### src/rtl/bcd_serial_addsub.sv
// Digit-serial BCD adder/subtractor: one digit per clock, LSD first, with a
// second complementing pass so a negative difference comes out as magnitude plus sign.
module bcd_serial_addsub #(
    parameter int DIGITS = 4
) (
    input  logic                  CLOCK_50,
    input  logic                  rst_n,
    input  logic                  start,
    input  logic                  op,
    input  logic [4*DIGITS-1:0]   a,
    input  logic [4*DIGITS-1:0]   b,
    output logic [4*DIGITS-1:0]   result,
    output logic                  ovf,
    output logic                  neg,
    output logic                  err,
    output logic                  busy,
    output logic                  done
);

    localparam int IW = (DIGITS > 1) ? $clog2(DIGITS) : 1;
    localparam logic [IW-1:0] LastIdx = IW'(DIGITS - 1);

    localparam logic [1:0] ST_IDLE = 2'd0;
    localparam logic [1:0] ST_RUN  = 2'd1;
    localparam logic [1:0] ST_FIX  = 2'd2;
    localparam logic [1:0] ST_DONE = 2'd3;

    logic [1:0]          state_q, state_d;
    logic [4*DIGITS-1:0] a_q, a_d, b_q, b_d, result_q, result_d;
    logic                op_q, op_d, ovf_q, ovf_d, neg_q, neg_d, err_q, err_d, c_q, c_d;
    logic [IW-1:0]       idx_q, idx_d;

    logic [3:0] a_dig, b_dig, r_dig, add_x, add_y, sum_dig;
    logic [4:0] sum;
    logic       sum_c, bad_digit;

    assign a_dig = a_q[4*int'(idx_q) +: 4];
    assign b_dig = b_q[4*int'(idx_q) +: 4];
    assign r_dig = result_q[4*int'(idx_q) +: 4];

    // One shared digit adder: RUN adds A to B (or its nines' complement),
    // FIX adds the carry to the nines' complement of the partial result.
    always_comb begin
        if (state_q == ST_FIX) begin
            add_x = 4'd9 - r_dig;
            add_y = 4'd0;
        end else begin
            add_x = a_dig;
            add_y = op_q ? (4'd9 - b_dig) : b_dig;
        end
        sum = {1'b0, add_x} + {1'b0, add_y} + {4'b0, c_q};
        if (sum > 5'd9) begin
            sum_dig = sum[3:0] + 4'd6;
            sum_c   = 1'b1;
        end else begin
            sum_dig = sum[3:0];
            sum_c   = 1'b0;
        end
    end

    always_comb begin
        bad_digit = 1'b0;
        for (int i = 0; i < DIGITS; i++) begin
            if (a[4*i +: 4] > 4'd9 || b[4*i +: 4] > 4'd9) bad_digit = 1'b1;
        end
    end

    always_comb begin
        state_d  = state_q;
        a_d      = a_q;
        b_d      = b_q;
        op_d     = op_q;
        result_d = result_q;
        ovf_d    = ovf_q;
        neg_d    = neg_q;
        err_d    = err_q;
        c_d      = c_q;
        idx_d    = idx_q;
        case (state_q)
            ST_IDLE: begin
                if (start) begin
                    a_d      = a;
                    b_d      = b;
                    op_d     = op;
                    result_d = '0;
                    ovf_d    = 1'b0;
                    neg_d    = 1'b0;
                    err_d    = bad_digit;
                    idx_d    = '0;
                    c_d      = op;
                    state_d  = bad_digit ? ST_DONE : ST_RUN;
                end
            end
            ST_RUN: begin
                result_d[4*int'(idx_q) +: 4] = sum_dig;
                c_d = sum_c;
                if (idx_q == LastIdx) begin
                    if (!op_q) begin
                        ovf_d   = sum_c;
                        state_d = ST_DONE;
                    end else if (sum_c) begin
                        state_d = ST_DONE;
                    end else begin
                        // No end-around carry: A<B, re-complement to get B-A.
                        neg_d   = 1'b1;
                        idx_d   = '0;
                        c_d     = 1'b1;
                        state_d = ST_FIX;
                    end
                end else begin
                    idx_d = idx_q + IW'(1);
                end
            end
            ST_FIX: begin
                result_d[4*int'(idx_q) +: 4] = sum_dig;
                c_d = sum_c;
                if (idx_q == LastIdx) begin
                    idx_d   = '0;
                    state_d = ST_DONE;
                end else begin
                    idx_d = idx_q + IW'(1);
                end
            end
            default: state_d = ST_IDLE;
        endcase
    end

    always_ff @(posedge CLOCK_50 or negedge rst_n) begin
        if (!rst_n) begin
            state_q  <= ST_IDLE;
            a_q      <= '0;
            b_q      <= '0;
            op_q     <= 1'b0;
            result_q <= '0;
            ovf_q    <= 1'b0;
            neg_q    <= 1'b0;
            err_q    <= 1'b0;
            c_q      <= 1'b0;
            idx_q    <= '0;
        end else begin
            state_q  <= state_d;
            a_q      <= a_d;
            b_q      <= b_d;
            op_q     <= op_d;
            result_q <= result_d;
            ovf_q    <= ovf_d;
            neg_q    <= neg_d;
            err_q    <= err_d;
            c_q      <= c_d;
            idx_q    <= idx_d;
        end
    end

    assign result = result_q;
    assign ovf    = ovf_q;
    assign neg    = neg_q;
    assign err    = err_q;
    assign busy   = (state_q != ST_IDLE);
    assign done   = (state_q == ST_DONE);

endmodule

### config.mk
export PLATFORM = asap7
export DESIGN_NAME = bcd_serial_addsub
export DESIGN_NICKNAME = d
export VERILOG_FILES = /design/src/rtl/bcd_serial_addsub.sv
export SDC_FILE = /design/constraint.sdc
export NUM_CORES = 1
export LEC_CHECK = 0
export BUFFER_PORTS_ARGS = -buffer_cell BUFx2_ASAP7_75t_R
export CORE_MARGIN = 2
export CORE_UTILIZATION = 35
export CORNER = BC
export DETAILED_ROUTE_END_ITERATION = 16
export GPL_TIMING_DRIVEN = 0
export PLACE_DENSITY = 0.58
export SETUP_SLACK_MARGIN = 10.0
export SLEW_MARGIN = 20
export SYNTH_ARGS = -nofsm -noshare
export SYNTH_HDL_FRONTEND = slang
export SYNTH_SLANG_ARGS = --single-unit
export TNS_END_PERCENT = 50
### constraint.sdc
# times in ps, capacitances in fF
create_clock -name CLOCK_50 -period 738 [get_ports CLOCK_50]
set_input_delay 221.4 -clock CLOCK_50 [delete_from_list [all_inputs] [get_ports CLOCK_50]]
set_output_delay 221.4 -clock CLOCK_50 [all_outputs]
set_load 2 [all_outputs]
==> results of run 1 <==
==> metal layers <==
metal	track usage, %	wire length [um]	vias to the layer above
M7	0	0	-
M6	0	0	0
M5	2.00	45	0
M4	2.45	124	37
M3	12.0	637	233
M2	14.2	545	2311
M1	-	-	1554
==> worst min-delay path by stage <==
stage,from,to
final,neg$_DFFE_PN0P_,neg$_DFFE_PN0P_
after global placement,neg$_DFFE_PN0P_,neg$_DFFE_PN0P_
after CTS,neg$_DFFE_PN0P_,neg$_DFFE_PN0P_
after detailed placement,neg$_DFFE_PN0P_,neg$_DFFE_PN0P_
after global routing,neg$_DFFE_PN0P_,neg$_DFFE_PN0P_
after floorplan,neg$_DFFE_PN0P_,neg$_DFFE_PN0P_
==> cells in the final DEF (no fill, tap or decap), types with 7 or more instances in the layout <==
cell type and n:
OA211x2 18, TIEHIx1 57, NAND2x1 19, DFFASRHQNx1 57, NOR2x1 34, AO21x1 64, OA21x2 22, OR3x1 12
BUFx2 74, INVx1 50, OR2x2 8, AND2x2 30, AND3x1 12, OAI21x1 7, BUFx4 9
==> registers in the layout, summed over array words and instances, names as in the netlist <==
| signal | flops |
|---|---|
| b_q | 16 |
| state_q | 2 |
| idx_q | 2 |
| a_q | 16 |
| c_q | 1 |
| err | 1 |
| ovf | 1 |
| result | 16 |
| neg | 1 |
| op_q | 1 |
==> layout make-up <==
class | count | area share, %
Clock inverter | 1 | 0.137
Tie cell | 57 | 3.90
Multi-Input combinational cell | 271 | 42.9
Clock buffer | 14 | 2.74
Sequential cell | 57 | 33.8
Inverter | 51 | 3.51
Tap cell | 88 | 4.01
Timing Repair Buffer | 56 | 6.38
Buffer | 21 | 2.62
==> per-stage QoR <==
stage	setup WS, ps	hold slack, ps
after CTS	199	40.4
final	195	40.2
after global routing	182	42.1
after detailed placement	202	40.1
after floorplan	250	38.2
after global placement	209	39.9
==> critical path, stage by stage (launching register included) <==
cell and delay (ps):
DFFASRHQNx1 50, BUFx2 30, BUFx2 31, BUFx2 30, OA211x2 26, OA21x2 17, AO21x1 18, FAx1 28
AND2x2 20, AO22x2 19, AO21x2 18, AND4x1 24, OAI21x1 7, INVx1 9, FAx1 47, INVx1 22
OA211x2 32, OR4x1 40, OR5x1 36, OA211x2 28
==> cells by family after synthesis <==
group / share of synthesized area, %
DFF: 40.8
other: 0.0825
adders and majority gates: 0.770
and+or+nand+nor: 21.7
buffers and inverters: 7.40
AOI/OAI and AO/OA: 27.8
xor gates and xnor gates: 1.51
==> results.json, run 1 <==
{
  "status": "finished, final reports clean",
  "wl_per_cell_um": 2.19,
  "cp.arrival_ps": 584,
  "cts_made_buffers": 9,
  "instances_no_fill": 616,
  "cts_root_buf": "BUFx4",
  "cts_tree": "done",
  "initial_core_util_pct": 36.6,
  "worst_pin_slew_ps": 197,
  "max_slew_margin_pct": 38.4,
  "antenna_cells": 0,
  "hold_viol": 0,
  "placed_cell_area_um2": 62.1,
  "final_nets": 562,
  "r2r_slack_ps": 195,
  "die_w_um": 16.3,
  "synth-seq-area-share_pct": 40.8,
  "routed_wl_um": 1350,
  "drc": 0,
  "synth.distinct_cells": 36,
  "postCtsHoldBufs": 0,
  "synth-seq-cells": 57,
  "first_pass_iters": 4,
  "grt_max_degree": 58,
  "yosysTopAreaCell": "DFFASRHQNx1",
  "grt_pass1_vias": 3795,
  "rr_endpoint": "state_q[0]$_DFFE_PN0P_",
  "cts-htree-levels": 3,
  "hpwlAfterDp_um": 1030,
  "worstSetupStartpointType": "flop",
  "grt_overflow": 0,
  "r2r-start": "idx_q[0]$_DFFE_PN0P_",
  "place.port_buffers": 56,
  "cts_max_path_buffers": 2,
  "synth_most_common_cell": "AO21x1",
  "critical_path_class": "reg -> reg",
  "clock-sinks": 57,
  "crit_start": "idx_q[0]$_DFFE_PN0P_",
  "syn2layout_area_growth_pct": 20.6,
  "synth.area.top_cells": "DFFASRHQNx1, AO21x1, NOR2x1, AND2x2, OA21x2",
  "async_flop_share_pct": 100,
  "syn_area_um2": 53.0,
  "gp_congestion": 0.590,
  "rsz0062_at_grt": "false",
  "final_layout_size_suffix_gt1_share_pct": 35.2,
  "post_cts_resized": 0,
  "cts_setup_buffers": 0,
  "fin_skew_ps": 2.75,
  "avgSynthCellArea_um2": 0.132,
  "critPathRequiredTime_ps": 780,
  "viasPerCell": 6.71,
  "regArea_um2": 21.6,
  "ys.flop_type": "DFFASRHQNx1",
  "post-route-period-util_pct": 73.5,
  "clk_pin_slew_ps": 15,
  "cap_violations": 0,
  "core_um2": 145,
  "ys_top_cells_by_count": "AO21x1, DFFASRHQNx1, INVx1, NOR2x1, AND2x2",
  "place_inst": 601,
  "yosysTopAreaCellShare_pct": 40.8,
  "finalSetupViolations": 0,
  "grt_usage_pct": 6.27,
  "whs_path_depth": 1,
  "multi_input_comb_area_um2": 27.4,
  "hp-class": "reg -> reg",
  "fin_util_pct": 44.1,
  "worstSkewPairLatency_ps": 46,
  "synth_warnings": 1,
  "final_area_um2": 63.9,
  "ff2ff_path_depth": 19,
  "ant_nets": 0,
  "synth_cells": 401,
  "grt_pass1_wl_um": 2080,
  "min_period_ps": 543,
  "dieArea_um2": 266,
  "dieHeight_um": 16.3,
  "fmax_ghz": 1.84,
  "endpoint": "state_q[0]$_DFFE_PN0P_",
  "dr_total_vias": 4135,
  "drt_iter0_drc": 138,
  "crit_fanout": 10,
  "pin_count": 57,
  "rows": 44,
  "finalSetupTns_ps": 0,
  "slew_viol_final": 0,
  "endpoint_kind": "flop",
  "fillers": 793
}
Power of run 1 is left out: the tool's default activity adds up to more than one toggle a clock period on the data nets, which glitch-free logic cannot reach.
==> run 2, diff against run 1 <==
clock period = 519 ps   (was 738 ps; I/O delays follow)
==> run 2 against run 1 <==
- clock skew down 0.14 ps
- critical path depth unchanged
- first-iteration DRC count shrank 5.1%
- wire length increased by 0.96%
- die area is the same
- via count increased by 1.4%
- highest routed layer unchanged
==> results.json, run 2 (same netlist as run 1, synthesis figures left out) <==
{
  "hold_viol": 0,
  "initial_core_util_pct": 36.6,
  "cts_made_buffers": 9,
  "dr_total_vias": 4192,
  "routed_wl_um": 1370,
  "grt_max_degree": 58,
  "rows": 44,
  "place.port_buffers": 56,
  "grt_pass1_vias": 3813,
  "viasPerCell": 6.69,
  "cts_max_path_buffers": 2,
  "rsz0062_at_grt": "false",
  "worstSetupStartpointType": "flop",
  "route.m4.wl_um": 136,
  "wl_per_cell_um": 2.18,
  "dieArea_um2": 266,
  "final_cell_mix": "BUFx2, AO21x1, DFFASRHQNx1, TIEHIx1, INVx1",
  "cts_root_buf": "BUFx4",
  "ant_nets": 0,
  "finalWorstSetupSlack_ps": 20.4,
  "grt_pass1_wl_um": 2090,
  "pin_count": 57,
  "final_nets": 573,
  "die_w_um": 16.3,
  "instances_no_fill": 627,
  "hpwlAfterDp_um": 1030,
  "cts_tree": "done",
  "wl_m2_um": 532,
  "min_period_ps": 499,
  "cap_violations": 0,
  "finalSetupTns_ps": 0,
  "gp_congestion": 0.590,
  "core_um2": 145,
  "grt_overflow": 0,
  "clk_pin_slew_ps": 16,
  "worst_pin_slew_ps": 196,
  "hp-class": "reg -> reg",
  "crit_fanout": 10,
  "max_slew_margin_pct": 38.7,
  "clock-sinks": 57,
  "worstSkewPairLatency_ps": 47,
  "m3_length_um": 650,
  "dieHeight_um": 16.3,
  "status": "finished, final reports clean",
  "place_inst": 601,
  "grt_usage_pct": 6.30,
  "final_common_cell": "BUFx2",
  "first_pass_iters": 4,
  "drt_iter0_drc": 131,
  "critPathRequiredTime_ps": 561,
  "finalSetupViolations": 0,
  "fmax_ghz": 2.01,
  "fin_skew_ps": 2.61,
  "dp_slack_ps": -17.1,
  "drc": 0,
  "antenna_cells": 0,
  "cts-htree-levels": 3,
  "final_layout_size_suffix_gt1_share_pct": 36.7,
  "endpoint_kind": "flop",
  "post-route-period-util_pct": 96.1,
  "critical_path_class": "reg -> reg",
  "syn2layout_area_growth_pct": 23.0,
  "cp.arrival_ps": 540,
  "slew_viol_final": 0
}
run 2: critical path: stages (launching register included):
cell and delay [ps]:
DFFASRHQNx1 44, BUFx3 17, INVx1 20, BUFx3 29, OA211x2 25, AO21x1 18, AO21x1 20, FAx1 30
AND2x2 19, AO22x2 19, AO21x2 18, AND4x1 24, OAI21x1 7, INVx1 11, FAx1 39, INVx1 18
OA211x2 30, OR4x2 37, OR5x1 34, OA211x2 28
run 2: through the flow:
stage	util, %	instance area [um2]	hold WS, ps
2_1_floorplan	-	55.5	38.2
3_3_place_gp	42.8	62.1	39.9
3_5_place_dp	42.8	62.1	40.1
4_1_cts	44.4	64.4	40.4
5_1_grt	45.0	65.2	42.0
6_report	45.0	65.2	40.2
run 2: worst paths after layout:
path	startpoint	to	slack [ps]	depth (start not counted)
max reg2reg	idx_q[0]$_DFFE_PN0P_	state_q[0]$_DFFE_PN0P_	20	19
min	neg$_DFFE_PN0P_	neg$_DFFE_PN0P_	40	1
min in group asynchronous	rst_n	result[14]$_DFFE_PN0P_	146	1
max	idx_q[0]$_DFFE_PN0P_	state_q[0]$_DFFE_PN0P_	20	19
max in group asynchronous	rst_n	b_q[0]$_DFFE_PN0P_	334	1
min reg2reg	neg$_DFFE_PN0P_	neg$_DFFE_PN0P_	40	1
run 2: final cells by class:
cell class                 instances  area (um2)
tie                               57        2.49
timing repair buffer              67        5.10
tap                               88        2.57
inverter                          51        2.25
multi-input combinational        271        27.5
sequential                        57        21.6
buffer                            21        1.91
clock buffer                      14        1.75
fill                             796        79.8
clock inverter                     1      0.0875
run 2: what timing repair did:
| item | CTS | global route |
|---|---|---|
| pin swaps | 2 | 3 |
| setup buffers | 4 | 7 |
| endpoints found under the setup margin | 8 | 8 |
| resized for setup | 4 | 7 |
| hold buffers | 0 | 0 |
| hold endpoints to repair | 0 | 0 |
run 2: layer usage:
| layer | vias to the layer above | track usage (%) | share of wire [%] |
|---|---|---|---|
| M4 | 38 | 2.45 | 10 |
| M3 | 251 | 12.1 | 48 |
| M5 | 0 | 2.00 | 3.3 |
| M6 | 0 | 0 | 0 |
| M7 | - | 0 | 0 |
| M2 | 2327 | 14.2 | 39 |
| M1 | 1576 | - | - |
Power of run 2 is left out for the same reason.
==> run 3, diff against run 2 <==
CORE_ASPECT_RATIO = 1.5   (was default)
CORE_MARGIN = default   (was 2)
==> run 3 against run 2 <==
- critical path depth is 1 higher
- critical path type unchanged
- count of clock-buffer cells in the layout is 1 higher
- non-clock buffer count is 8 lower
- final area is 0.16% lower
- first-iteration DRC count is 27% lower
- register-to-register slack better by 3 ps
- sequential share of layout area is 0.052 points higher
- largest cell class unchanged
- final cell count is 2.4% higher
- sequential cell count stayed put
==> results.json, run 3 (same netlist as run 1, synthesis figures left out) <==
{
  "status": "finished, final reports clean",
  "r2r_slack_ps": 24,
  "cts_made_buffers": 9,
  "max_slew_margin_pct": 39.0,
  "fmax_ghz": 2.02,
  "syn2layout_area_growth_pct": 22.8,
  "placed_cell_area_um2": 62.8,
  "grt_pass1_wl_um": 2050,
  "die_w_um": 12.0,
  "hpwlAfterDp_um": 1030,
  "final_layout_size_suffix_gt1_share_pct": 35.9,
  "viasPerCell": 6.35,
  "rows": 55,
  "wl_per_cell_um": 2.07,
  "ant_nets": 0,
  "hp-class": "reg -> reg",
  "first_pass_iters": 4,
  "final_area_um2": 65.1,
  "place.port_buffers": 56,
  "finalSetupViolations": 0,
  "slew_viol_final": 0,
  "place_inst": 623,
  "gp_congestion": 0.633,
  "fin_skew_ps": 2.91,
  "cts_root_buf": "BUFx4",
  "dieHeight_um": 17.1,
  "pin_count": 57,
  "drt_iter0_drc": 96,
  "final_nets": 565,
  "worstSkewPairLatency_ps": 46,
  "instances_no_fill": 642,
  "initial_core_util_pct": 35.7,
  "clk_pin_slew_ps": 15,
  "worstSetupStartpointType": "flop",
  "cts-htree-levels": 3,
  "min_period_ps": 495,
  "grt_overflow": 0,
  "grt_max_degree": 58,
  "cap_violations": 0,
  "worst_pin_slew_ps": 195,
  "hold_viol": 0,
  "dieArea_um2": 206,
  "fillers": 845,
  "routed_wl_um": 1330,
  "dr_total_vias": 4079,
  "cp.arrival_ps": 536,
  "final_common_cell": "BUFx2",
  "antenna_cells": 0,
  "final_cell_mix": "BUFx2, AO21x1, DFFASRHQNx1, TIEHIx1, INVx1",
  "crit_fanout": 10,
  "drc": 0,
  "fin_util_pct": 43.9,
  "hold_ws_ps": 40.8,
  "critical_path_class": "reg -> reg",
  "post-route-period-util_pct": 95.4,
  "grt_usage_pct": 8.03,
  "clock-sinks": 57,
  "cts_max_path_buffers": 2,
  "critPathRequiredTime_ps": 560,
  "cts_tree": "done",
  "grt_pass1_vias": 4003,
  "endpoint_kind": "flop",
  "rsz0062_at_grt": "false",
  "core_um2": 148
}
run 3: cell count changes in the layout (fill, tap and decap cells not counted), sizes merged:
cell,before,now
BUF,102,95
run 3: final timing paths:
kind / from / to / depth (start not counted)
min in group asynchronous: rst_n / a_q[10]$_DFFE_PN0P_ / 1
setup reg to reg: idx_q[0]$_DFFE_PN0P_ / state_q[0]$_DFFE_PN0P_ / 20
hold / removal: neg$_DFFE_PN0P_ / neg$_DFFE_PN0P_ / 1
setup / recovery: idx_q[0]$_DFFE_PN0P_ / state_q[0]$_DFFE_PN0P_ / 20
hold reg to reg: neg$_DFFE_PN0P_ / neg$_DFFE_PN0P_ / 1
max in group asynchronous: rst_n / b_q[14]$_DFFE_PN0P_ / 1
run 3: cell type report:
cell class / count / area [um2] / share of cell area [%]
Timing Repair Buffer: 59 / 4.34 / 6.67
Clock buffer: 15 / 1.78 / 2.73
Buffer: 21 / 1.91 / 2.93
Clock inverter: 1 / 0.0729 / 0.112
Multi-Input combinational cell: 271 / 27.5 / 42.2
Inverter: 51 / 2.25 / 3.45
Tap cell: 110 / 3.21 / 4.93
Tie cell: 57 / 2.49 / 3.83
Sequential cell: 57 / 21.6 / 33.2
run 3: repair_timing:
| action | 4_1_cts | 5_1_grt |
|---|---|---|
| pin swaps | 1 | 2 |
| resized for setup | 2 | 9 |
| setup buffers | 1 | 2 |
| hold buffers | 0 | 0 |
| endpoints found under the setup margin | 8 | 8 |
run 3: metal layers:
metal / up-vias / track usage [%] / wire length (um)
M7: - / 0 / 0
M6: 0 / 0 / 0
M5: 0 / 2.96 / 57
M4: 51 / 1.80 / 76
M3: 196 / 19.1 / 752
M2: 2271 / 14.8 / 446
M1: 1561 / - / -
run 3: critical path, cell delays in order, from the launching register on:
cell and delay [ps]:
DFFASRHQNx1 50, BUFx6f 21, BUFx4f 21, BUFx3 23, OA211x2 24, OA21x2 18
AO21x1 20, FAx1 25, AND2x2 19, AO22x2 19, AO21x2 18, AND4x1 24
OAI21x1 8, INVx1 10, FAx1 31, BUFx3 18, INVx1 12, OA211x2 29
OR4x2 37, OR5x1 33, OA211x2 27
run 3: per-stage QoR:
stage          TNS (ps)  setup slack, ps
6_report              0             23.7
2_1_floorplan         0             30.6
3_3_place_gp      -7.96            -5.12
3_5_place_dp      -11.9            -6.18
5_1_grt               0             10.8
4_1_cts               0             11.1
Power of run 3 is left out for the same reason.
